--- src/rtl/bist_pkg.sv ---
// Shared BIST definitions: ORA state encoding, default MISR constants matching the
// pattern-generator stage, and the MISR step function.
package bist_pkg;

  typedef enum logic [1:0] {
    IDLE = 2'd0,
    RUN  = 2'd1,
    DONE = 2'd2
  } ora_state_t;

  localparam int         BIST_WIDTH  = 4;
  localparam int         MISR_MAX_W  = 32;
  localparam logic [3:0] BIST_POLY   = 4'b0011;  // x^4+x+1, x^4 term implied
  localparam logic [3:0] BIST_SEED   = 4'h0;
  localparam logic [3:0] BIST_GOLDEN = 4'h0;

  // One MISR step on the low w bits: shift left, fold the MSB back through poly, xor in resp.
  function automatic logic [MISR_MAX_W-1:0] misr_next(
    input logic [MISR_MAX_W-1:0] sig,
    input logic [MISR_MAX_W-1:0] poly,
    input logic [MISR_MAX_W-1:0] resp,
    input int                    w
  );
    logic [MISR_MAX_W-1:0] mask;
    logic                  msb;
    mask = ~({MISR_MAX_W{1'b1}} << w);
    msb  = |(sig & (MISR_MAX_W'(1) << (w - 1)));
    return ((sig << 1) ^ (msb ? poly : '0) ^ resp) & mask;
  endfunction

endpackage

--- src/rtl/bist_misr.sv ---
// MISR signature register: synchronous load of SEED, compaction step when enabled.
// o_next exposes the would-be next signature so the caller can judge the final step.
module bist_misr
  import bist_pkg::*;
#(
  parameter int               WIDTH = BIST_WIDTH,
  parameter logic [WIDTH-1:0] POLY  = BIST_POLY,
  parameter logic [WIDTH-1:0] SEED  = BIST_SEED
) (
  input  logic             clk,
  input  logic             rst_n,
  input  logic             i_load,
  input  logic             i_en,
  input  logic [WIDTH-1:0] i_data,
  output logic [WIDTH-1:0] o_sig,
  output logic [WIDTH-1:0] o_next
);

  logic [WIDTH-1:0]      r_sig;
  logic [MISR_MAX_W-1:0] w_next_full;

  assign w_next_full = misr_next(MISR_MAX_W'(r_sig), MISR_MAX_W'(POLY),
                                 MISR_MAX_W'(i_data), WIDTH);
  assign o_next = w_next_full[WIDTH-1:0];
  assign o_sig  = r_sig;

  always_ff @(posedge clk or negedge rst_n) begin
    if (!rst_n)      r_sig <= SEED;
    else if (i_load) r_sig <= SEED;
    else if (i_en)   r_sig <= o_next;
  end

endmodule

--- src/rtl/bist_misr_ora.sv ---
// BIST output response analyser: compacts PATTERNS CUT responses into a MISR and compares
// against GOLDEN. Optional X-masking input resp_mask when BIST_ORA_MASK_EN is defined.
module bist_misr_ora
  import bist_pkg::*;
#(
  parameter int               WIDTH    = BIST_WIDTH,
  parameter int               PATTERNS = 16,
  parameter logic [WIDTH-1:0] POLY     = BIST_POLY,
  parameter logic [WIDTH-1:0] SEED     = BIST_SEED,
  parameter logic [WIDTH-1:0] GOLDEN   = BIST_GOLDEN,
  localparam int              CW       = $clog2(PATTERNS + 1)
) (
  input  logic             clk,
  input  logic             rst_n,
  input  logic             start,
  input  logic             resp_valid,
  input  logic [WIDTH-1:0] resp_i,
`ifdef BIST_ORA_MASK_EN
  input  logic [WIDTH-1:0] resp_mask,
`endif
  output logic             busy,
  output logic             done,
  output logic             pass,
  output logic [WIDTH-1:0] signature,
  output logic [CW-1:0]    pat_cnt
);

  ora_state_t       r_state;
  logic [CW-1:0]    r_cnt;
  logic             r_busy, r_done, r_pass;
  logic [WIDTH-1:0] w_data, w_sig_next;
  logic             w_start, w_step, w_last;

`ifdef BIST_ORA_MASK_EN
  assign w_data = resp_i & ~resp_mask;
`else
  assign w_data = resp_i;
`endif

  // start is only honoured outside RUN; a response in the start cycle is dropped
  assign w_start = start && (r_state != RUN);
  assign w_step  = resp_valid && (r_state == RUN);
  assign w_last  = w_step && (r_cnt == CW'(PATTERNS - 1));

  bist_misr #(.WIDTH(WIDTH), .POLY(POLY), .SEED(SEED)) u_misr (
    .clk    (clk),
    .rst_n  (rst_n),
    .i_load (w_start),
    .i_en   (w_step),
    .i_data (w_data),
    .o_sig  (signature),
    .o_next (w_sig_next)
  );

  always_ff @(posedge clk or negedge rst_n) begin
    if (!rst_n) begin
      r_state <= IDLE;
      r_cnt   <= '0;
      r_busy  <= 1'b0;
      r_done  <= 1'b0;
      r_pass  <= 1'b0;
    end else begin
      case (r_state)
        IDLE, DONE: begin
          if (w_start) begin
            r_state <= RUN;
            r_cnt   <= '0;
            r_busy  <= 1'b1;
            r_done  <= 1'b0;
            r_pass  <= 1'b0;
          end
        end
        RUN: begin
          if (w_step && r_cnt != CW'(PATTERNS)) r_cnt <= r_cnt + 1'b1;
          if (w_last) begin
            r_state <= DONE;
            r_busy  <= 1'b0;
            r_done  <= 1'b1;
            r_pass  <= (w_sig_next == GOLDEN);
          end
        end
        default: begin
          r_state <= IDLE;
          r_busy  <= 1'b0;
          r_done  <= 1'b0;
        end
      endcase
    end
  end

  assign busy    = r_busy;
  assign done    = r_done;
  assign pass    = r_pass;
  assign pat_cnt = r_cnt;

endmodule

--- config.mk ---
export PLATFORM = ihp-sg13g2
export DESIGN_NAME = bist_misr_ora
export DESIGN_NICKNAME = d
export VERILOG_FILES = /design/src/rtl/bist_pkg.sv /design/src/rtl/bist_misr.sv /design/src/rtl/bist_misr_ora.sv
export SDC_FILE = /design/constraint.sdc
export NUM_CORES = 1
export LEC_CHECK = 0
export ABC_CLOCK_PERIOD_IN_PS = 1190
export BUFFER_PORTS_ARGS = -buffer_cell sg13g2_buf_1
export CORE_AREA = 25 25 88 91
export CTS_BUF_LIST = sg13g2_buf_8
export DETAILED_ROUTE_END_ITERATION = 16
export DIE_AREA = 0 0 113 116
export PLACE_DENSITY_LB_ADDON = 0.2
export SLEW_MARGIN = 30
export SYNTH_ARGS = -nofsm -noshare
export SYNTH_HDL_FRONTEND = slang
export SYNTH_HIERARCHICAL = 1
export SYNTH_SLANG_ARGS = --single-unit
export TNS_END_PERCENT = 10
--- constraint.sdc ---
create_clock -name clk -period 1.19 [get_ports clk]
set_clock_uncertainty 0.05 [all_clocks]
set_input_delay 0.0595 -clock clk [delete_from_list [all_inputs] [get_ports clk]]
set_output_delay 0.0595 -clock clk [all_outputs]
set_load 0.01 [all_outputs]
==> results of run 1 <==
-- critical path, cell delays in order (launching register included) --
cell      delay [ps]
dfrbpq_1         240
nand4_1          210
or4_1            240
mux2_1           150
-- area by class of cell --
cell class	instances	area, sq um
inverters	7	38.1
fillers	274	2600
flip-flops and latches	12	588
repair buffers	22	161
clock buffers	3	70.8
multi-input cells	52	548
-- metal layers --
metal	wire [microns]	share of wire, %	GRT usage [%]
Metal5	0	0	0
Metal4	9	0.37	0
Metal3	1290	53	5.32
Metal2	1130	47	5.98
-- power by group through the flow --
stage	registers, mW	clock network [mW]	logic (mW)
final	0.830	0.278	0.395
after global routing	0.851	0.301	0.457
after CTS	0.834	0.286	0.408
after detailed placement	0.837	0	0.406
after global placement	0.835	0	0.408
after floorplan	0.840	0	0.241
-- layout by cell type (no fill, tap or decap) --
master and count:
mux2_1 3, or3_1 1, or4_1 2, nor2_1 6
buf_2 1, nor2b_1 3, and2_1 2, nor3_1 5
a22oi_1 1, inv_1 7, o21ai_1 4, nand2b_1 4
nand4_1 4, nand3_1 6, xnor2_1 2, nand2_1 2
nor4_1 1, a21o_1 1, xor2_1 3, dfrbpq_1 12
buf_1 21, nand3b_1 2, buf_8 3
-- flip-flops by register name, summed over array words and instances, names as in the netlist --
name	cells
u_misr/o_sig	4
pat_cnt	5
pass	1
done	1
busy	1
-- cells by family (layout without fill, tap and decap cells) --
kind of cell | after synthesis | count (layout) | synth area share [%]
simple gates | 38 | 38 | 30.6
flops | 12 | 12 | 49.8
buf+inv | 8 | 32 | 3.84
compound gates | 6 | 6 | 5.07
xor+xnor | 5 | 5 | 6.14
mux | 3 | 3 | 4.61
-- how the worst max path moves through the flow --
stage | start | to | slack (ps)
after global routing | pat_cnt[0] | pass | 110
after detailed placement | pat_cnt[1] | pass | 190
after CTS | pat_cnt[1] | pass | 180
after global placement | pat_cnt[1] | pass | 180
after floorplan | done | u_misr/o_sig[1] | 210
final | pat_cnt[1] | pass | 180
==> impl_metrics.csv, run 1 <==
group,metric,value,unit
pwr,design_power_total,1.50,mW
outcome,run_status,"complete, no violations",
synthesis,synth_cells,72,
placed_design,detailedPlace.worstSlack,191,ps
floorplanning,die_height,116,microns
cts,worst_case_clock_buffer_depth,2,
placed_design,port-buffer-count,19,
hold_path,holdPathStages,2,
floorplanning,die_width,113,microns
hold_path,worst_hold_startpoint,"start",
synthesis,ys.warnings.count,4,
sta,fanout_violations,0,
sta,min_period,1010,ps
floorplanning,ios,20,
pwr,clock_power_share,18.5,%
sta,hold-worst-slack,73.2,ps
setup_path,criticalPathCategory,"flop to flop",
floorplanning,core.rowCount,17,
synthesis,synth_top_area_share,49.8,%
global_routing,total_routing_usage_reported_by_global_routing,2.82,%
sta,maxSlewViolCount,0,
layout,share_of_post_route_cells_with_drive_strength_above_1,4.17,%
drt,dr.first_iter.drc_count,34,
placed_design,dp_cells,93,
cts,cts.root.buffer_cell,"buf_8",
layout,final_cell_count_no_fill,96,
pwr,net-switching-power,0.399,mW
sta,final-setup-viol-count,0,
drt,number_of_remaining_drc_errors,0,
synthesis,mappedNetlistNets,80,
sta,finalCritPeriodShare,84.8,%
sta,rsz_0062_raised_after_global_routing,"false",
floorplanning,tap_cells,0,
setup_path,required,1150,ps
cts,count_of_hold_fix_buffers_inserted_at_cts,0,
cts,cts_post_setup_buffers_inserted,0,
setup_path,rr_startpoint,"pat_cnt[1]",
floorplanning,floorplan.die_area,13100,sq um
cts,cts_inserted_buffers,3,
synthesis,synth_area_leader_cell,"dfrbpq_1",
cts,clk_pin_slew_worst_paths,30,ps
cts,cts_tree,"done",
layout,final_nets,106,
drt,drt_first_pass_iters,4,
setup_path,endpoint_kind,"flop",
layout,post-route-cell-area,1410,sq um
sta,final-hold-violation-count,0,
job,timing.max_cap.violations,0,
synthesis,netlist_top_cells_count,"dfrbpq_1 (12), inv_1 (7), nand3_1 (6), nor2_1 (6), nor3_1 (5)",
global_routing,number_of_global_route_vias_before_repair,659,
pwr,sequential_power_share,55.2,%
placed_design,globalplace.congestion,0.513,
setup_path,worstReg2RegEnd,"pass",
placed_design,post_dp_cell_area,1340,sq um
hold_path,hold_path_class,"input port to flop",
hold_path,hold-path-endpoint,"done",
placed_design,dp_hpwl,2020,microns
global_routing,grt_max_degree,9,
pwr,worst_ir_drop_vdd,3730,uV
sta,totalNegativeSetupSlack,0,ps
drt,final_wirelength,2430,microns
setup_path,r2r_setup_slack,180,ps
floorplanning,floorplan.initialDensity,29.5,%
sta,post-route-worst-setup-slack,181,ps
pwr,power_per_cell_area,1070,nW/um^2
setup_path,worst-path-max-fanout,7,
floorplanning,fp.coreArea,4010,sq um
cts,clk-insertion-delay-late,120,ps
layout,antennaDiodeCount,0,
synthesis,count_leader_synth,"dfrbpq_1",
sta,max_freq,991,MHz
setup_path,worst-endpoint-arrival,970,ps
sta,slew_headroom,91.5,%
cts,htreeDepth,1,
synthesis,number_of_storage_elements_in_the_synthesis_netlist,12,
synthesis,average_cell_area_after_synthesis,16.4,sq um
drt,detail_route.vias_per_cell,6.01,
setup_path,r2r_cells,3,
drt,detail-route-antenna-nets,0,
global_routing,gr-total-overflow,0,
drt,routed_wire_length_per_instance,25.3,microns
layout,area_growth,19.0,%
layout,final_core_utilization,35.1,%
synthesis,synth.yosys.seq_area_share,49.8,%
synthesis,post_synth_num_cell_types,21,
sta,slew_at_the_pin_with_the_worst_max_slew_slack,212,ps
synthesis,post_synth_instance_area,1180,sq um
drt,num_vias,577,
setup_path,critPathLaunchType,"flop",
global_routing,wire_length_of_the_first_global_routing_pass,4050,microns
cts,clock-sinks,12,
global_routing,grt_antenna_before_repair,0,
cts,post_cts_resize_count,0,
pwr,swShare,26.6,%
pwr,p_leak,167,nW
pwr,internal-power,1.10,mW
synthesis,ys_dominant_reg_cell,"dfrbpq_1",
synthesis,post_synth_main_area_contributors,"dfrbpq_1 (50%), mux2_1 (4.6%), nand3_1 (4.6%)",
pwr,share_comb_of_total_power,26.3,%
(Power assumes the default switching activity.)
==> run 2, diff against run 1 <==
--- a/config.mk
+++ b/config.mk
@@ -5,7 +5,8 @@
 export SDC_FILE = /design/constraint.sdc
 export NUM_CORES = 1
 export LEC_CHECK = 0
-export ABC_CLOCK_PERIOD_IN_PS = 1190
+export ABC_AREA = 1
+export ABC_CLOCK_PERIOD_IN_PS = 810
 export BUFFER_PORTS_ARGS = -buffer_cell sg13g2_buf_1
 export CORE_AREA = 25 25 88 91
 export CTS_BUF_LIST = sg13g2_buf_8
==> constraint.sdc (replaced) <==
create_clock -name clk -period 0.81 [get_ports clk]
set_clock_uncertainty 0.05 [all_clocks]
set_input_delay 0.0405 -clock clk [delete_from_list [all_inputs] [get_ports clk]]
set_output_delay 0.0405 -clock clk [all_outputs]
set_load 0.01 [all_outputs]
==> impl_metrics.csv, run 2 <==
group,metric,value,unit
hold_path,worst_hold_startpoint,"resp_i[3]",
floorplanning,die_height,116,microns
cts,cts_inserted_buffers,3,
setup_path,rr_startpoint,"u_misr/o_sig[0]",
placed_design,dp_hpwl,2210,microns
floorplanning,floorplan.initialDensity,31.3,%
layout,most_common_cell_after_layout_fill_and_taps_aside,"buf_1",
synthesis,post_synth_main_area_contributors,"dfrbpq_1 (47%), nand2_1 (13%), nand3_1 (6.5%)",
cts,cts.root.buffer_cell,"buf_8",
pwr,power_per_cell_area,1580,nW/um^2
drt,wire_length_on_metal3,1290,microns
layout,share_of_post_route_cells_with_drive_strength_above_1,18.5,%
synthesis,synth_top_area_share,46.9,%
sta,max_freq,1120,MHz
sta,min_period,890,ps
synthesis,number_of_storage_elements_in_the_synthesis_netlist,12,
synthesis,synth_cells,89,
setup_path,endpoint_kind,"flop",
global_routing,number_of_global_route_vias_before_repair,739,
cts,clk_pin_slew_worst_paths,30,ps
drt,final_wirelength,2590,microns
sta,maxSlewViolCount,0,
synthesis,average_cell_area_after_synthesis,14.1,sq um
drt,detail_route.vias_per_cell,5.06,
sta,post-route-worst-setup-slack,-80.3,ps
sta,hold-worst-slack,116,ps
drt,routed_metal2_length,1240,microns
floorplanning,fp.coreArea,4010,sq um
setup_path,worst-endpoint-arrival,850,ps
cts,clock-sinks,12,
pwr,design_power_total,2.65,mW
hold_path,hold_path_class,"input port to flop",
sta,rsz_0062_raised_after_global_routing,"true",
cts,htreeDepth,1,
synthesis,mappedNetlistNets,97,
global_routing,total_routing_usage_reported_by_global_routing,3.01,%
synthesis,netlist_top_cells_count,"nand2_1 (22), dfrbpq_1 (12), inv_1 (12)",
placed_design,globalplace.congestion,0.510,
setup_path,worst-path-max-fanout,3,
drt,drt_first_pass_iters,4,
cts,worst_case_clock_buffer_depth,2,
floorplanning,floorplan.die_area,13100,sq um
floorplanning,ios,20,
synthesis,synth_area_leader_cell,"dfrbpq_1",
synthesis,ys_dominant_reg_cell,"dfrbpq_1",
layout,final_nets,145,
pwr,p_leak,148,nW
synthesis,post_synth_instance_area,1250,sq um
setup_path,critPathLaunchType,"flop",
layout,largest_register_ff_count,5,
sta,slew_headroom,92.7,%
sta,slew_at_the_pin_with_the_worst_max_slew_slack,184,ps
outcome,violations,"setup timing",
drt,wl_metal4,61,microns
drt,num_vias,683,
cts,cts_tree,"done",
sta,finalCritPeriodShare,110,%
global_routing,grt_max_degree,7,
global_routing,grt_antenna_before_repair,0,
global_routing,wire_length_of_the_first_global_routing_pass,4380,microns
placed_design,port-buffer-count,19,
outcome,run_status,"finished with violations",
pwr,worst_ir_drop_vdd,7140,uV
global_routing,gr-total-overflow,0,
sta,final-hold-violation-count,0,
floorplanning,die_width,113,microns
cts,clk-insertion-delay-late,130,ps
sta,final-setup-viol-count,12,
synthesis,post_synth_num_cell_types,18,
job,timing.max_cap.violations,0,
cts,count_of_hold_fix_buffers_inserted_at_cts,0,
sta,fanout_violations,0,
floorplanning,core.rowCount,17,
synthesis,count_leader_synth,"nand2_1",
drt,detail-route-antenna-nets,0,
drt,number_of_remaining_drc_errors,0,
setup_path,required,770,ps
layout,antennaDiodeCount,0,
setup_path,criticalPathCategory,"flop to flop",
synthesis,synth.yosys.seq_area_share,46.9,%
setup_path,critical_path.startpoint,"u_misr/o_sig[0]",
synthesis,ys.warnings.count,4,
drt,dr.first_iter.drc_count,25,
floorplanning,tap_cells,0,
drt,routed_wire_length_per_instance,19.2,microns
layout,area_growth,33.7,%
layout,mostFrequentLayoutCells,"buf_1 (43), nand2_1 (20), inv_1 (12)",
==> run 2: layout make-up <==
type | instances | area (sq um)
clock buffers | 3 | 70.8
inverters | 14 | 87.1
flip-flops and latches | 12 | 595
fillers | 282 | 2330
repair buffers | 43 | 312
multi-input cells | 63 | 611
==> run 2: worst paths after layout <==
check | end | slack (ps) | cells past startpoint
max in group asynchronous | u_misr/o_sig[3] | 440 | 2
hold / removal | u_misr/o_sig[3] | 120 | 4
setup / recovery | pass | -80 | 7
setup reg to reg | pass | -80 | 7
hold reg to reg | pass | 260 | 2
min in group asynchronous | pat_cnt[0] | 240 | 2
==> run 2: logic make-up (layout without fill, tap and decap cells) <==
family,Yosys count,in the layout,synth area share (%)
AOI/OAI and AO/OA,7,7,5.07
and+or+nand+nor,51,51,35.3
buffers and inverters,14,60,6.95
xor gates and xnor gates,5,5,5.79
DFF,12,12,46.9
==> run 2: power by group <==
group | internal, mW | switching, mW
combinational | 0.447 | 0.541
clock | 0.273 | 0.142
sequential | 1.14 | 0.110
total | 1.86 | 0.793
==> run 2: repair_timing <==
action,4_1_cts,5_1_grt
setup endpoints to repair,12,12
gates resized for setup,0,6
pin swaps,3,6
setup buffers,1,0
==> run 2: worst max-delay path, cell delays in order (launching register included) <==
cell and delay, ps:
dfrbpq_2 190, xor2_1 100, nand2_1 70, and2_1 80, nor4_2 90, and2_1 120
nand2_2 50, nand2_2 30
==> run 2: routing by layer <==
layer	GRT usage, %	vias up	part of all wire [%]
Metal1	-	380	-
Metal2	6.75	292	48
Metal3	5.38	11	50
Metal4	0	0	2.4
Metal5	0	-	0
==> run 2: stage by stage <==
stage	setup WS (ps)	utilization [%]	setup TNS [ps]	instance area (sq um)	cells
floorplan	-50.4	-	-100	1270	89
global placement	-60.1	39.3	-323	1580	131
detailed placement	-76.6	39.3	-449	1580	131
CTS	-81.0	41.3	-584	1650	135
global route	-175	41.8	-1290	1680	135
finish	-80.3	41.8	-311	1680	135
==> run 3, diff against run 2 <==
--- a/config.mk
+++ b/config.mk
@@ -5,7 +5,6 @@
 export SDC_FILE = /design/constraint.sdc
 export NUM_CORES = 1
 export LEC_CHECK = 0
-export ABC_AREA = 1
 export ABC_CLOCK_PERIOD_IN_PS = 810
 export BUFFER_PORTS_ARGS = -buffer_cell sg13g2_buf_1
 export CORE_AREA = 25 25 88 91
==> impl_metrics.csv, run 3 (synthesis results as in run 1) <==
group,metric,value,unit
setup_path,r2r_setup_slack,-50,ps
pwr,design_power_total,2.43,mW
placed_design,post_dp_cell_area,1530,sq um
cts,htreeDepth,1,
drt,detail_route.vias_per_cell,5.15,
hold_path,hold_path_class,"input port to flop",
drt,drt_first_pass_iters,4,
placed_design,dp_hpwl,2320,microns
layout,final_cell_count_no_fill,126,
sta,fanout_violations,0,
layout,post-route-cell-area,1720,sq um
drt,detail-route-antenna-nets,0,
cts,cts_inserted_buffers,3,
floorplanning,ios,20,
job,timing.max_cap.violations,0,
global_routing,grt_max_degree,8,
setup_path,worst-endpoint-arrival,820,ps
outcome,violations,"setup timing",
floorplanning,core.rowCount,17,
cts,cts_tree,"done",
layout,antennaDiodeCount,0,
layout,area_growth,45.6,%
cts,cts.root.buffer_cell,"buf_8",
global_routing,grt.busiest_layer,"Metal2",
layout,most_common_cell_after_layout_fill_and_taps_aside,"buf_1",
global_routing,total_routing_usage_reported_by_global_routing,3.23,%
floorplanning,floorplan.initialDensity,29.5,%
drt,num_vias,649,
sta,final-hold-violation-count,0,
cts,clock-sinks,12,
sta,rsz_0062_raised_after_global_routing,"true",
drt,wl_metal4,19,microns
global_routing,gr-total-overflow,0,
pwr,worst_ir_drop_vdd,7490,uV
global_routing,grtUsagemetal2,7.91,%
sta,post-route-worst-setup-slack,-46.5,ps
global_routing,number_of_global_route_vias_before_repair,705,
sta,slew_headroom,92.7,%
drt,routed_metal2_length,1580,microns
sta,slew_at_the_pin_with_the_worst_max_slew_slack,184,ps
setup_path,criticalPathCategory,"flop to flop",
placed_design,port-buffer-count,19,
global_routing,wire_length_of_the_first_global_routing_pass,4570,microns
setup_path,rr_startpoint,"u_misr/o_sig[3]",
placed_design,detailedPlace.worstSlack,-146,ps
global_routing,global_route.usage.metal3,5.26,%
floorplanning,tap_cells,0,
sta,max_freq,1170,MHz
setup_path,worst-path-max-fanout,4,
cts,clk_pin_slew_worst_paths,30,ps
drt,number_of_remaining_drc_errors,0,
setup_path,endpoint_kind,"flop",
sta,totalNegativeSetupSlack,-196,ps
floorplanning,die_width,113,microns
floorplanning,die_height,116,microns
sta,finalCritPeriodShare,106,%
setup_path,critical_path.startpoint,"u_misr/o_sig[3]",
layout,share_of_post_route_cells_with_drive_strength_above_1,23.0,%
setup_path,timing.critical_path.to,"pass",
cts,worst_case_clock_buffer_depth,2,
sta,maxSlewViolCount,0,
cts,count_of_hold_fix_buffers_inserted_at_cts,0,
drt,dr.first_iter.drc_count,26,
floorplanning,fp.coreArea,4010,sq um
drt,wire_length_on_metal3,1270,microns
setup_path,critPathLaunchType,"flop",
sta,min_period,856,ps
layout,final_nets,135,
pwr,p_leak,149,nW
sta,final-setup-viol-count,8,
pwr,power_per_cell_area,1420,nW/um^2
outcome,run_status,"finished with violations",
global_routing,grt_antenna_before_repair,0,
global_routing,metal4_usage,0,%
setup_path,worstReg2RegEnd,"pass",
cts,clk-insertion-delay-late,130,ps
placed_design,dp_cells,118,
drt,routed_wire_length_per_instance,22.8,microns
layout,largest_register_ff_count,5,
layout,mostFrequentLayoutCells,"buf_1 (43), buf_2 (7)",
floorplanning,floorplan.die_area,13100,sq um
setup_path,r2r_cells,3,
drt,final_wirelength,2870,microns
placed_design,globalplace.congestion,0.508,
setup_path,required,770,ps
==> run 3: per-layer routing <==
metal	share of wire (%)	vias to the layer above
Metal1	-	371
Metal3	44	4
Metal2	55	274
Metal5	0	-
Metal4	0.66	0
==> run 3: layout make-up <==
class / count / area (sq um)
clock inverter: 1 / 5.44
clock buffer: 3 / 70.8
fill: 266 / 2290
inverter: 7 / 41.7
timing repair buffer: 51 / 399
sequential: 12 / 599
multi-input combinational: 52 / 604
==> run 3: what timing repair did <==
item | CTS | global route
setup buffers | 4 | 0
endpoints found under the hold margin | 0 | 0
pin swaps | 9 | 5
endpoints found under the setup margin | 11 | 12
gates resized for setup | 9 | 9
==> run 3: report_power, final <==
part	total (mW)	switching [mW]	internal (mW)
clock	0.417	0.140	0.277
combinational	0.858	0.455	0.402
sequential	1.16	0.0800	1.08
total	2.43	0.676	1.76
==> run 3: worst min path at each step <==
stage / cells after the start / startpoint / to
after floorplan: 1 / start / done
after global routing: 2 / start / done
after global placement: 2 / start / done
after detailed placement: 2 / start / done
final: 2 / start / done
after CTS: 2 / start / done
==> run 3: through the flow <==
stage          hold WS [ps]  util, %
2_1_floorplan          71.5        -
3_3_place_gp            170     38.2
3_5_place_dp            184     38.2
4_1_cts                34.5     41.9
5_1_grt                65.3     42.9
6_report               60.5     42.9
==> run 3: worst max-delay path: stages, from the launching register on <==
cell	delay (ps)
dfrbpq_1	220
xor2_1	150
nor4_2	200
mux2_1	130
